`config.mk`:
```
export PLATFORM = asap7
export DESIGN_NAME = sobel_frame_controller
export DESIGN_NICKNAME = d
export VERILOG_FILES = /design/src/rtl/sobel_frame_controller.sv
export SDC_FILE = /design/constraint.sdc
export NUM_CORES = 1
export LEC_CHECK = 0
export BUFFER_PORTS_ARGS = -buffer_cell BUFx3_ASAP7_75t_R
export CAP_MARGIN = 15
export CELL_PAD_IN_SITES_DETAIL_PLACEMENT = 0
export CELL_PAD_IN_SITES_GLOBAL_PLACEMENT = 1
export CORE_MARGIN = 2.5
export CORE_UTILIZATION = 45
export CORNER = TC
export DETAILED_ROUTE_END_ITERATION = 8
export MAX_ROUTING_LAYER = M5
export PLACE_DENSITY = 0.89
export SLEW_MARGIN = 10
export SYNTH_ARGS = -nofsm -noshare
export SYNTH_HDL_FRONTEND = slang
export SYNTH_SLANG_ARGS = --single-unit
```
`constraint.sdc`:
```
# times in ps, capacitances in fF
create_clock -name clk -period 370 [get_ports clk]
set_input_delay 74 -clock clk [delete_from_list [all_inputs] [get_ports clk]]
set_output_delay 74 -clock clk [all_outputs]
set_load 0.5 [all_outputs]
```
`src/rtl/sobel_frame_controller.sv`:
```
// Two-pass frame sequencer for a Sobel pipeline: pass 1 streams window requests and
// tracks the peak magnitude, pass 2 streams normalize requests against that frozen peak.
module sobel_frame_controller #(
  parameter int ROWS  = 242,
  parameter int COLS  = 247,
  parameter int MAG_W = 11
) (
  input  logic                     clk,
  input  logic                     rst,
  input  logic                     start,
  input  logic                     out_ready,
  input  logic                     mag_valid,
  input  logic [MAG_W-1:0]         mag,
  output logic [$clog2(ROWS)-1:0]  pix_row,
  output logic [$clog2(COLS)-1:0]  pix_col,
  output logic                     win_valid,
  output logic                     border,
  output logic                     norm_valid,
  output logic [MAG_W-1:0]         max_mag,
  output logic                     max_zero,
  output logic                     busy,
  output logic                     done
);

  localparam int ROW_W = $clog2(ROWS);
  localparam int COL_W = $clog2(COLS);
  localparam int TOTAL = ROWS * COLS;
  localparam int CNT_W = $clog2(TOTAL + 1);

  localparam logic [ROW_W-1:0] LAST_ROW  = ROW_W'(ROWS - 1);
  localparam logic [COL_W-1:0] LAST_COL  = COL_W'(COLS - 1);
  localparam logic [CNT_W-1:0] TOTAL_CNT = CNT_W'(TOTAL);

  typedef enum logic [2:0] {
    IDLE,
    PASS1,
    DRAIN,
    PASS2,
    DONE
  } state_t;

  state_t             r_state;
  state_t             w_nextState;
  logic [ROW_W-1:0]   r_row;
  logic [COL_W-1:0]   r_col;
  logic [MAG_W-1:0]   r_max;
  logic [CNT_W-1:0]   r_cnt;
  logic [CNT_W-1:0]   w_cntNext;
  logic               w_lastPix;
  logic               w_xfer;
  logic               w_magAccept;

  assign w_lastPix   = (r_row == LAST_ROW) && (r_col == LAST_COL);
  assign w_xfer      = (win_valid || norm_valid) && out_ready;
  assign w_magAccept = mag_valid && ((r_state == PASS1) || (r_state == DRAIN));
  // Saturate so a stray extra result can never wrap the count back below the frame size
  assign w_cntNext   = (w_magAccept && (r_cnt != TOTAL_CNT)) ? r_cnt + 1'b1 : r_cnt;

  always_ff @(posedge clk) begin
    if (rst) begin
      r_state <= IDLE;
    end else begin
      r_state <= w_nextState;
    end
  end

  always_comb begin
    w_nextState = r_state;
    win_valid   = 1'b0;
    norm_valid  = 1'b0;
    busy        = 1'b1;
    done        = 1'b0;
    case (r_state)
      IDLE: begin
        busy = 1'b0;
        if (start) w_nextState = PASS1;
      end
      PASS1: begin
        win_valid = 1'b1;
        if (out_ready && w_lastPix) w_nextState = DRAIN;
      end
      DRAIN: begin
        if (w_cntNext == TOTAL_CNT) w_nextState = PASS2;
      end
      PASS2: begin
        norm_valid = 1'b1;
        if (out_ready && w_lastPix) w_nextState = DONE;
      end
      DONE: begin
        done        = 1'b1;
        w_nextState = IDLE;
      end
      default: begin
        w_nextState = IDLE;
      end
    endcase
    border = (win_valid || norm_valid) &&
             ((r_row == '0) || (r_row == LAST_ROW) || (r_col == '0) || (r_col == LAST_COL));
  end

  always_ff @(posedge clk) begin
    if (rst) begin
      r_row <= '0;
      r_col <= '0;
      r_max <= '0;
      r_cnt <= '0;
    end else begin
      r_cnt <= w_cntNext;
      if (w_magAccept && (mag > r_max)) r_max <= mag;
      // Raster wrap after the last pixel also leaves the scan at (0,0) for the next pass
      if (w_xfer) begin
        if (r_col == LAST_COL) begin
          r_col <= '0;
          r_row <= (r_row == LAST_ROW) ? '0 : r_row + 1'b1;
        end else begin
          r_col <= r_col + 1'b1;
        end
      end
      if ((r_state == IDLE) && start) begin
        r_row <= '0;
        r_col <= '0;
        r_max <= '0;
        r_cnt <= '0;
      end
    end
  end

  assign pix_row  = r_row;
  assign pix_col  = r_col;
  assign max_mag  = r_max;
  assign max_zero = (r_state == PASS2) && (r_max == '0);

endmodule
```
== Yosys cells after proc, flatten, opt, wreduce, memory -nomap -nowiden ==
Cells that the tools add are included.

* $add $sub $neg: 3
* Magnitude comparators: 1
* Equality and inequality tests: 12
* Muxes and demuxes: 12
* Reduce and logical (&&, ||, !) cells: 21

{| class="wikitable"
|+ Operators with widths
! kind !! number
|-
| 16-bit by 1-bit adder with 16-bit output (second input constant) || 1
|-
| 8-bit by 1-bit adder with 8-bit output (second input constant) || 2
|-
| 16-bit equality test (second input constant) || 1
|-
| 8-bit equality test (second input constant) || 2
|-
| 8-bit zero test || 2
|-
| 16-bit two-way mux || 1
|-
| 8-bit two-way mux || 2
|-
| 16-bit inequality test (second input constant) || 1
|-
| 3-bit two-way mux || 4
|-
| 3-bit case mux with 4 select lines || 1
|-
| 11-bit > comparator || 1
|-
| 11-bit zero test || 1
|-
| 1-bit logical AND || 9
|-
| 3-bit by 2-bit equality test with 1-bit output (second input constant) || 2
|-
| 1-bit logical OR || 5
|-
| 1-bit two-way mux || 4
|-
| 2-bit by 1-bit inequality test with 1-bit output (second input constant) || 2
|-
| 2-bit inequality test (second input constant) || 2
|-
| 4-bit AND reduction || 1
|-
| 3-bit by 1-bit equality test with 1-bit output (second input constant) || 1
|-
| 3-bit equality test (second input constant) || 1
|-
| 3-bit zero test || 1
|-
| 2-bit AND reduction || 1
|-
| 2-bit OR reduction || 1
|}

* Flip-flop bits (word level): 46
* Input bits: 16
* Output and inout port bits: 33

== Longest topological paths before layout ==
Gate-level depths: netlist of run 1.

* Depth after elaboration: 8
* Mapped depth: 8
* Gate-level depth less buffers: 6

== Worst setup path before layout of run 1 ==
No wires, ideal clock.

* Path kind: register to register
* From: reg r_col[1], in the netlist pix_col[1]
* To: reg r_row[6], in the netlist pix_row[6]
* Arrival time: 328.8 ps
* Path slack: 24.5 ps
* Cell stages (with the launch flop): 7
* Buffers on the path: 0
* Cell sequence: DFFHQNx1 OR4x1 OR4x1 OR4x2 OR5x1 XNOR2x2 AND2x2

* Word-level cells in the longest chain between the ends: 2

{| class="wikitable"
|+ Ends and longest elaborated chain
! what !! line !! text
|-
| from (decl) || 45 || <nowiki>logic [COL_W-1:0] r_col;</nowiki>
|-
| from (signal assigned) || 116 || <nowiki>r_col <= r_col + 1'b1;</nowiki>
|-
| 8-bit equality test || 112 || <nowiki>if (r_col == LAST_COL) begin</nowiki>
|-
| 2-bit AND reduction (no line) || -- ||
|-
| to (signal assigned) || 114 || <nowiki>r_row <= (r_row == LAST_ROW) ? '0 : r_row + 1'b1;</nowiki>
|-
| to (decl) || 44 || <nowiki>logic [ROW_W-1:0] r_row;</nowiki>
|}

Every way passes these cells.
A chain may end at the register's enable or synchronous reset.

== Worst setup path in the final report of run 1 ==
* From: reg r_row[6], in the netlist pix_row[6]
* To: out border

* Word-level cells in the longest chain between the ends: 5

{| class="wikitable"
|+ Ends and longest elaborated chain
! what !! line !! text
|-
| 8-bit equality test / 8-bit zero test (equally long branches) || 98 || <nowiki>((r_row == '0) || (r_row == LAST_ROW) || (r_col == '0) || (r_col == LAST_COL));</nowiki>
|-
| 1-bit logical OR * (3 in series) || 98 ||
|-
| 1-bit logical AND * || 97 || <nowiki>border = (win_valid || norm_valid) &&</nowiki>
|-
| to (decl) || 17 || <nowiki>output logic border,</nowiki>
|}

Every way passes the cells marked *; elsewhere a longest branch is shown, timed or not.

==> impl_summary.md, run 1 <==
Floorplan
The total die area is 203.5 sq um. The initial cell density of the core is 0.4726. The area of the placeable core is 81.79 sq um. For this design the top-level I/O count stands at 49. The die is 14.27 um tall. The width of the die is 14.27 um.

After floorplanning, the core was divided into 33 placement rows.

STA
Setup repair after global routing left no endpoint under its margin. The final setup violation count is 0. The final critical-path setup slack is 14.46 ps.

For this run, the top clock speed supported by timing is 2813 MHz. The minimum hold slack is 21.76 ps. After routing, the total negative slack on setup checks comes to 0 ps. The maximum clock skew at final layout is 6.479 ps. The relative max-transition margin is 0.6483. The smallest clock period supported by the final layout is computed as 355.5 ps.

The actual slew at the worst max-slew pin is 112.6 ps. The number of hold-slack violations in the final timing report was 0. The post-route fraction of the period consumed by the critical path is 0.9609. The final count of pins violating max slew came to 0.

Logic synthesis
In the synthesized netlist, the number of instances is 308. The synthesized netlist contains 31 unique library cells. The netlist area before placement is 38.65 sq um. For this run, the number of Yosys warnings is 1. The synthesized net count is 324. Of the synthesized area, sequential elements account for 0.3470. After synthesis the netlist holds a flip-flop and latch count of 46. The synthesized area divided by synthesized cell count is 0.1255 sq um.

Place
After legalization and detailed placement, the total HPWL measured 623 um. The final estimated routing congestion in global placement is 0.5196. OpenSTA, run right after detailed placement, puts the worst setup slack at 36.97 ps. After detailed placement, the total cell area comes to 44.76 sq um. The count of buffers inserted at the top-level ports is 48.

Route
The average vias per placed instance is 6.528. The total routed wirelength is 799 um. The first TritonRoute pass finished after 3 iterations. In the routed design, unresolved DRC markers number 0. The remaining antenna violation count is 0. The iteration-0 DRC count of the detailed router is 34. The overall via count from detail_route is 2833. The post-detailed-route wirelength per cell is 1.841 um.

Critical path
The signal on the critical path passes through OR5x1 > OR4x1 > INVx1 > OR4x1 > AND3x1 > BUFx3. The worst setup path is launched from a flip-flop. The most numerous cell on the critical path is OR4x1.

The worst setup path is captured at an output pin. The cell type of the slowest stage on the worst timing path is DFFHQNx1. The critical path start-end classification is reg -> out.

Of all nets on the critical path, the largest fanout is 3. In this design, the stage delay of the slowest critical-path cell is 62 ps. At the worst endpoint, the arrival time is 282 ps. At the worst endpoint, the required time is 296 ps.

Power
The total power divided by cell area is 6540 nW/um^2. The cell leakage power is 46.35 nW. The highest ir drop seen on vdd is 1.441 mV.

Final layout
The antenna diode count is 0. The final layout contains 383 nets. After routing the design area is 45.96 sq um. The library cells used most frequently in the layout, excluding fill and tap cells, are BUFx3, INVx1, DFFHQNx1. The most common library cell in the layout ignoring fill and taps is BUFx3.

The share of layout cells above drive strength 1 is 0.4158. From synthesis to final layout, the design area changed by 18.90%.

Global routing
For this run, the total global-route usage over all layers was measured as 0.06139. The largest net degree at the start of global routing is 35. The first global-routing pass estimated 1.297 mm of wire.

Global routing finished with a remaining overflow of 0. The via count of the first global-routing pass was 2678.

Worst hold path
The class of the tightest hold or removal check is in -> reg.

CTS
The register clock-pin slew on the reported worst setup and hold paths is 44 ps. The tree built by TritonCTS fans out to 46 sinks. The cell at the root of the clock tree is BUFx2. The clock reaches the later pin of the worst-skew pair after 58 ps. TritonCTS built the clock tree. Buffers inserted to repair hold after CTS numbered 0. Counting the buffers created by CTS gives 5. In this run the number of H-tree levels came out at 2. The clock tree buffer depth is 2.

Outcome
The flow ran to the end, and the final reports show no timing, DRC or antenna violations.

Flow run
The max-cap check violation count is 0.
==> metrics by stage <==
stage	power (mW)	instances	utilization
after CTS	0.3018	434	0.5617
final	0.3006	434	0.5619
after detailed placement	0.2371	420	0.5472
after global routing	0.3102	434	0.5619
after floorplan	0.2171	308	-
after global placement	0.2368	420	0.5472
==> power breakdown <==
group	leakage, nW	internal [mW]	total [mW]	switching, mW
registers	10.3	0.153	0.159	0.00585
clock network	0.631	0.0210	0.0707	0.0497
logic	35.5	0.0383	0.0706	0.0322
==> synthesized netlist by cell type <==
cell,count,area share
NOR3x1,3,0.012
OR4x2,3,0.0091
AO21x1,13,0.029
OA21x2,6,0.016
INVx2,1,0.0015
DFFHQNx1,46,0.35
OAI22x1,1,0.0038
AO222x2,1,0.0045
AO211x2,1,0.0060
OAI21x1,9,0.027
OR2x2,9,0.020
OR4x1,14,0.037
XNOR2x2,12,0.050
OR3x1,14,0.032
AOI22x1,1,0.0038
OR5x1,7,0.021
AND4x1,11,0.029
NAND2x1,17,0.038
AND2x2,15,0.034
OA211x2,16,0.048
AOI211x1,3,0.014
OR2x4,1,0.0030
XOR2x2,13,0.054
NOR2x1,4,0.0091
BUFx3,1,0.0023
AND5x1,4,0.012
AND3x1,25,0.057
AO22x1,2,0.0068
INVx1,43,0.049
BUFx2,11,0.021
AO32x1,1,0.0030
==> what timing repair did <==
item / 4_1_cts / 5_1_grt
setup buffers: 6 / 1
pin swaps: 1 / 1
gates resized for setup: 2 / 1
endpoints found under the setup margin: 1 / 1
==> worst max-delay path, delay by kind of cell, from the launching register on <==
| family | cells | cell delay [ps] |
|---|---|---|
| buf+inv | 2 | 29 |
| simple gates | 4 | 132 |
| flops | 1 | 62 |
==> cell families (layout without fill, tap and decap cells) <==
family	Yosys count	after routing	synth area share
simple gates	127	127	0.3138
xor+xnor	25	25	0.1037
compound gates	54	54	0.1622
buf+inv	56	116	0.07318
flops	46	46	0.3470
==> layer usage <==
metal	up-vias	wire (um)	global-route usage
M1	1199	-	-
M2	1475	336	0.1033
M3	132	365	0.08984
M4	27	69	0.02009
M5	0	27	0.01660
M6	0	0	-
M7	-	0	-
==> area by class of cell <==
cell class              count  area [sq um]
repair buffers             64         5.599
clock inverters             2        0.1458
well taps                  66         1.925
flip-flops and latches     46         13.46
fillers                   469         35.84
clock buffers               6        0.4811
inverters                  44         1.939
multi-input cells         206         22.41
==> final timing paths <==
| check | from | cells after the start | slack [ps] | to |
|---|---|---|---|---|
| max | pix_row[6] | 6 | 14 | border |
| min | rst | 2 | 22 | r_cnt[9] |
| max reg2reg | r_cnt[3] | 6 | 31 | r_state[0] |
| min reg2reg | r_cnt[12] | 2 | 70 | r_cnt[12] |
==> sequential cells by signal, indices dropped and copies added (netlist names) <==
signal   count
r_cnt       16
max_mag     11
pix_col      8
pix_row      8
r_state      3
(Power assumes the default switching activity.)
==> run 2, diff against run 1 <==
PLACE_DENSITY = 0.84   (was 0.89)
==> run 2 against run 1 <==
  * Sequential share of layout area decreased by 0.17 points
  * Final cell count rose by 0.23%
  * Critical path depth is 1 higher
  * Routed wire length up 1.0%
  * Largest power group unchanged
==> impl_summary.md, run 2 (synthesis gave the netlist of run 1 again) <==
Global routing
The overall overflow remaining after global route is 0. The via count of the first global-routing pass is 2689. The overall fraction of global-route tracks in use is 0.06127.

Entering global routing, the biggest net connects 35 pins. The global-route wire length before repair is 1.303 mm.

Power
The analysis attributes to cell leakage a power of 46.75 nW. VDD sags by at most 1.966 mV. The total power divided by cell area is 6727 nW/um^2.

Critical path
Of all nets on the critical path, the largest fanout is 3. The endpoint required time on the critical path is 296 ps. The largest single stage delay on the critical path is 62 ps. The slowest stage of the critical path belongs to the cell DFFHQNx1. The worst setup path is launched from a flip-flop. STA puts the critical path data arrival time at 293 ps. The kind of end point of the critical path is an output pin. Traced cell by cell, the critical path runs through BUFx3 > OR4x1 > OR4x2 > INVx2 > OR4x1 > AND3x1 > BUFx3. By startpoint and endpoint, the worst setup path is classified as reg -> out. The setup slack of the worst register-to-register path is 10 ps.

Route
The number of detailed-route iterations in the first pass is 2. The M3 wire length is 378 um. The average vias per placed instance is 6.683. For this run, design rule violations remaining after detail routing come to 0. Once detail routing completed, the nets flagged for antenna violations numbered 0. The iteration-0 DRC count of the detailed router is 44. Summing over every cut layer, the via total after detailed routing is 2907. After detailed routing, the average wire length per cell comes to 1.855 um.

The total routed wirelength is 807 um. Wire segments on M4 add up to 64 um in the final route. The post-route M2 wirelength is 340 um.

CTS
In this run the number of H-tree levels came out at 2. At the later pin of the worst-skew pair, clock insertion delay measures 56 ps. The number of clock buffers added by TritonCTS is 5.

The count of clock tree sinks is 46. The TritonCTS clock tree is done. The longest clock path from root to sink contains 2 buffers.

The quantity of hold-fixing buffers added after cts is 0. The cell at the root of the clock tree is BUFx2. After clock tree synthesis, the clock-pin slew on the worst setup and hold paths is 43 ps.

STA
The final count of pins violating max slew is 0. Setup total negative slack on the finished layout was measured at 0 ps. The top achievable clock speed is 2725 MHz. Setup repair after global routing could not meet its margin everywhere. The number of hold-slack violations in the final timing report came to 0. The final critical-path setup slack is 3.076 ps. The post-route fraction of the period consumed by the critical path is 0.9917.

The clock arrives with 6.073 ps of skew. The smallest clock period supported by the final layout is computed as 366.9 ps. In this run the tightest slew margin relative to its limit is 0.6331. At the pin with the least slew margin, the transition time is 117.4 ps. Setup violations remaining at the end of the flow were counted as 0.

Place
The detailed placer's ending HPWL is 630.7 um. The congestion estimate from routability-driven global placement came to 0.5300. After detailed placement, the total cell area comes to 44.76 sq um. The worst setup slack after placement is 28.33 ps.

The count of buffers inserted at the top-level ports is 48. In this run, placement finished with an instance count of 420.

Final layout
The largest register by flop count is r_cnt. The number of antenna diodes in the final layout is 0. Compared with the post-synthesis result, the final layout area differs by 19.46%.

The number of nets in the finished design is 384. At the end of the flow the core is filled with cells to 0.5645. The share of layout cells above drive strength 1 is 0.4173.

The count of cells in the finished layout, fillers not included, comes to 435. The library cell used most frequently in the layout, excluding fill and tap cells, is BUFx3. In the layout the commonest cells are BUFx3, DFFHQNx1, INVx1. The summed area of non-filler cells in the final layout is 46.17 sq um. The register with the most flip-flops in the layout has 16 of them.

Flow run
The max-cap check violation count is 0.

Outcome
The run finished with clean final reports.

Floorplan
The die covers 203.5 sq um. The initial cell density of the core is 0.4726. The die is 14.27 um tall. The I/O pin total is 49.

The number of rows in the core area is 33. The area of the placeable core is 81.79 sq um. The width of the die is 14.27 um.

Worst hold path
The min-delay analysis places its worst path in the category in -> reg.
-- run 2: repair_timing --
| action | CTS | global route |
|---|---|---|
| resized for setup | 2 | 1 |
| setup endpoints to repair | 1 | 1 |
| setup buffers | 6 | 1 |
| hold endpoints to repair | 0 | 0 |
| pin swaps | 1 | 3 |
-- run 2: layout make-up --
cell class	count	area (sq um)
clock buffers	8	0.7582
fillers	476	35.62
inverters	44	1.954
multi-input cells	206	22.41
flip-flops and latches	46	13.44
well taps	66	1.925
repair buffers	65	5.686
-- run 2: final timing paths --
check | from | to | depth (start not counted)
setup / recovery | pix_col[6] | border | 7
hold / removal | rst | r_cnt[9] | 2
setup reg to reg | pix_col[6] | pix_row[6] | 7
hold reg to reg | pix_row[1] | pix_row[1] | 2
-- run 2: where the power goes --
part | internal (mW) | switching (mW)
combinational | 0.0386 | 0.0327
clock | 0.0326 | 0.0475
sequential | 0.153 | 0.00566
-- run 2: through the flow --
step                      power [mW]  hold slack, ps
after floorplan               0.2171           68.63
after global placement        0.2374           72.83
after detailed placement      0.2376           72.68
after CTS                     0.3120           21.79
after global routing          0.3205           19.36
final                         0.3106           21.99
-- run 2: worst max-delay path, delay by kind of cell, from the launching register on --
kind	cells	cell delay [ps]
and+or+nand+nor	4	124
DFF	1	62
buffers and inverters	3	51
-- run 2: routing by layer --
layer / share of wire / track usage / up-vias
M1: - / - / 1201
M4: 0.079 / 0.02009 / 27
M2: 0.42 / 0.1060 / 1550
M5: 0.030 / 0.01216 / 0
M7: 0 / - / -
M3: 0.47 / 0.09041 / 129
M6: 0 / - / 0
==> run 3, diff against run 2 <==
CORE_ASPECT_RATIO = 1.5   (was not set)
GPL_TIMING_DRIVEN = 0   (was not set)
==> run 3 against run 2 <==
  * Die area up 0.95%
  * Clock-buffer cell count down 2
  * Routed wire length up 5.3%
  * Sequential power about the same
  * Clock power up 14%
  * Total power up 3.8%
  * Clock skew down 2.6 ps
  * Critical path depth down 1
  * Core utilization about the same
  * Register-to-register slack worse by 4 ps
  * Sequential share of layout area down 0.41 points
  * Final cell count up 4.4%
==> impl_summary.md, run 3 (synthesis gave the netlist of run 1 again) <==
Floorplan
For this configuration, the core starts out at a cell density of 0.4652. The region available for standard cell placement spans 83.09 sq um. For this design the top-level I/O count stands at 49. The floorplan step defined a die boundary enclosing 205.5 sq um. The number of rows in the core area is 41.

In this run the vertical extent of the chip is 16.35 um. The width of the die is 12.57 um.

Final layout
Counting the fill cells in the layout gives 462. The number of nets in the finished design is 387. The share of layout cells above drive strength 1 is 0.4247. The register with the most flip-flops in the layout has 16 of them.

The number of antenna diodes in the final layout is 0. The post-synthesis to final-layout area growth is 21.42%. Once layout is complete, the cells apart from fillers number 454. Leaving out fill and tap cells, the most frequent cell in the layout is BUFx3.

The top cell types in the final layout, fill and taps aside, are BUFx3, INVx1, DFFHQNx1. r_cnt holds more flip-flops than any other register.

STA
In the final timing run, aggregate negative setup slack is 0 ps. Based on the critical path, the design can be clocked at up to 2751 MHz. The final setup violation count is 0. At the pin with the least slew margin, the transition time is 58.99 ps. The worst path needs 363.5 ps of the cycle, external delays included.

Setup repair after global routing left no endpoint under its margin. On the final layout, the worst clock skew is 3.506 ps. The number of hold-slack violations in the final timing report came to 0.

The final count of pins violating max slew is 0. Headroom to the max-slew limit came out at 0.8157. The post-route fraction of the period consumed by the critical path is 0.9824. Hold timing on the final database bottoms out at a slack of 26.02 ps.

Route
After detailed routing, the average wire length per cell comes to 1.872 um. The detailed router put a total of 317 um of wire on M2. The remaining antenna violation count is 0. For this run, the detailed router's first-pass iteration total came to 4. The routed design uses 415 um of M3 wire. The DRC violations left is 0. The iteration-0 DRC count of the detailed router is 41. The total routed wirelength is 850 um. For this block, the via count after detailed routing is 2908. The average vias per placed instance is 6.405.

The M4 wire length is 83 um.

Flow run
The max-cap check violation count is 0.

Global routing
Entering global routing, the biggest net connects 16 pins. The via count of the first global-routing pass is 2788. The overall fraction of global-route tracks in use is 0.06394.

The total overflow left after global routing is 0. The global-route wire length before repair is 1.344 mm.

Power
The highest ir drop seen on vdd is 2.745 mV. The total power divided by cell area is 6867 nW/um^2. The cell leakage power is 47.05 nW.

Place
The number of placed cells counting well taps is 438. The detailed placer's ending HPWL is 659.4 um. The count of buffers inserted at the top-level ports is 48.

The final estimated routing congestion in global placement is 0.5938.

CTS
The clock latency reported for the late side of the worst-skew pair is 58 ps. The register clock-pin slew on the reported worst setup and hold paths is 28 ps. Counting the buffers created by CTS gives 5. TritonCTS built the clock tree. The count of clock tree sinks is 46. The number of hold buffers added after CTS was 0. The H-tree was split into 2 levels. In this run the clock root is driven by a BUFx4.

Counting along the longest clock path gives a buffer depth of 2.

Critical path
The arrival time at the worst endpoint is 421 ps. The kind of end point of the critical path is a flip-flop. The critical-path maximum fanout is 7. The largest single stage delay on the critical path is 77 ps. STA classifies the critical path startpoint as a flip-flop. Traced cell by cell, the critical path runs through OR4x1 > OR4x1 > OR4x2 > OR5x1 > OA211x2 > OA21x2. The cell type of the slowest stage on the worst timing path is DFFHQNx2.

The most numerous cell on the critical path is OR4x1. The endpoint required time on the critical path is 427 ps. The critical path start-end classification is reg -> reg.

Outcome
The flow ran to the end, and the final reports show no timing, DRC or antenna violations.

Worst hold path
In this run the worst hold path is classified as in -> reg.
[run 3: per-layer routing]
layer | up-vias | share of wire | track usage
M3 | 108 | 0.49 | 0.1026
M6 | 0 | 0 | -
M4 | 25 | 0.098 | 0.02779
M1 | 1207 | - | -
M7 | - | 0 | -
M5 | 0 | 0.039 | 0.01624
M2 | 1568 | 0.37 | 0.09213
[run 3: layout make-up]
cell class / instances / area [sq um] / share of cell area
Buffer: 10 / 0.7436 / 0.01584
Clock buffer: 6 / 0.7144 / 0.01522
Clock inverter: 2 / 0.1895 / 0.004039
Inverter: 44 / 1.939 / 0.04132
Multi-Input combinational cell: 206 / 22.41 / 0.4775
Sequential cell: 46 / 13.47 / 0.2870
Tap cell: 82 / 2.391 / 0.05095
Timing Repair Buffer: 58 / 5.074 / 0.1081
[run 3: worst max-delay path, delay by kind of cell, from the launching register on]
kind	cells	cell delay [ps]
and+or+nand+nor	4	220
AOI/OAI and AO/OA	2	64
DFF	1	77
[run 3: worst paths after layout]
check             startpoint          to  slack, ps  depth (start not counted)
setup / recovery  pix_col[1]  pix_row[7]          6                          6
hold / removal           rst  r_state[1]         26                          2
setup reg to reg  pix_col[1]  pix_row[7]          6                          6
hold reg to reg    r_cnt[12]   r_cnt[12]         71                          2
[run 3: power by group]
group / leakage (nW) / total [mW] / switching (mW) / internal (mW)
Clock: 1.13 / 0.0912 / 0.0522 / 0.0390
Combinational: 35.6 / 0.0701 / 0.0319 / 0.0382
Sequential: 10.3 / 0.161 / 0.00707 / 0.154
[run 3: what timing repair did]
item                                    CTS  global route
pin swaps                                 0             3
endpoints found under the hold margin     0             0
endpoints found under the setup margin    1             4
resized for setup                         2             4
setup buffers                             6             4
[run 3: metrics by stage]
step	total power, mW	area, sq um	util	setup slack, ps
2_1_floorplan	0.2171	38.65	-	24.48
3_3_place_gp	0.2373	45.24	0.5445	8.852
3_5_place_dp	0.2379	45.24	0.5445	8.558
4_1_cts	0.3248	46.70	0.5620	0.09809
5_1_grt	0.3323	46.93	0.5648	0.08413
6_report	0.3223	46.93	0.5648	6.499
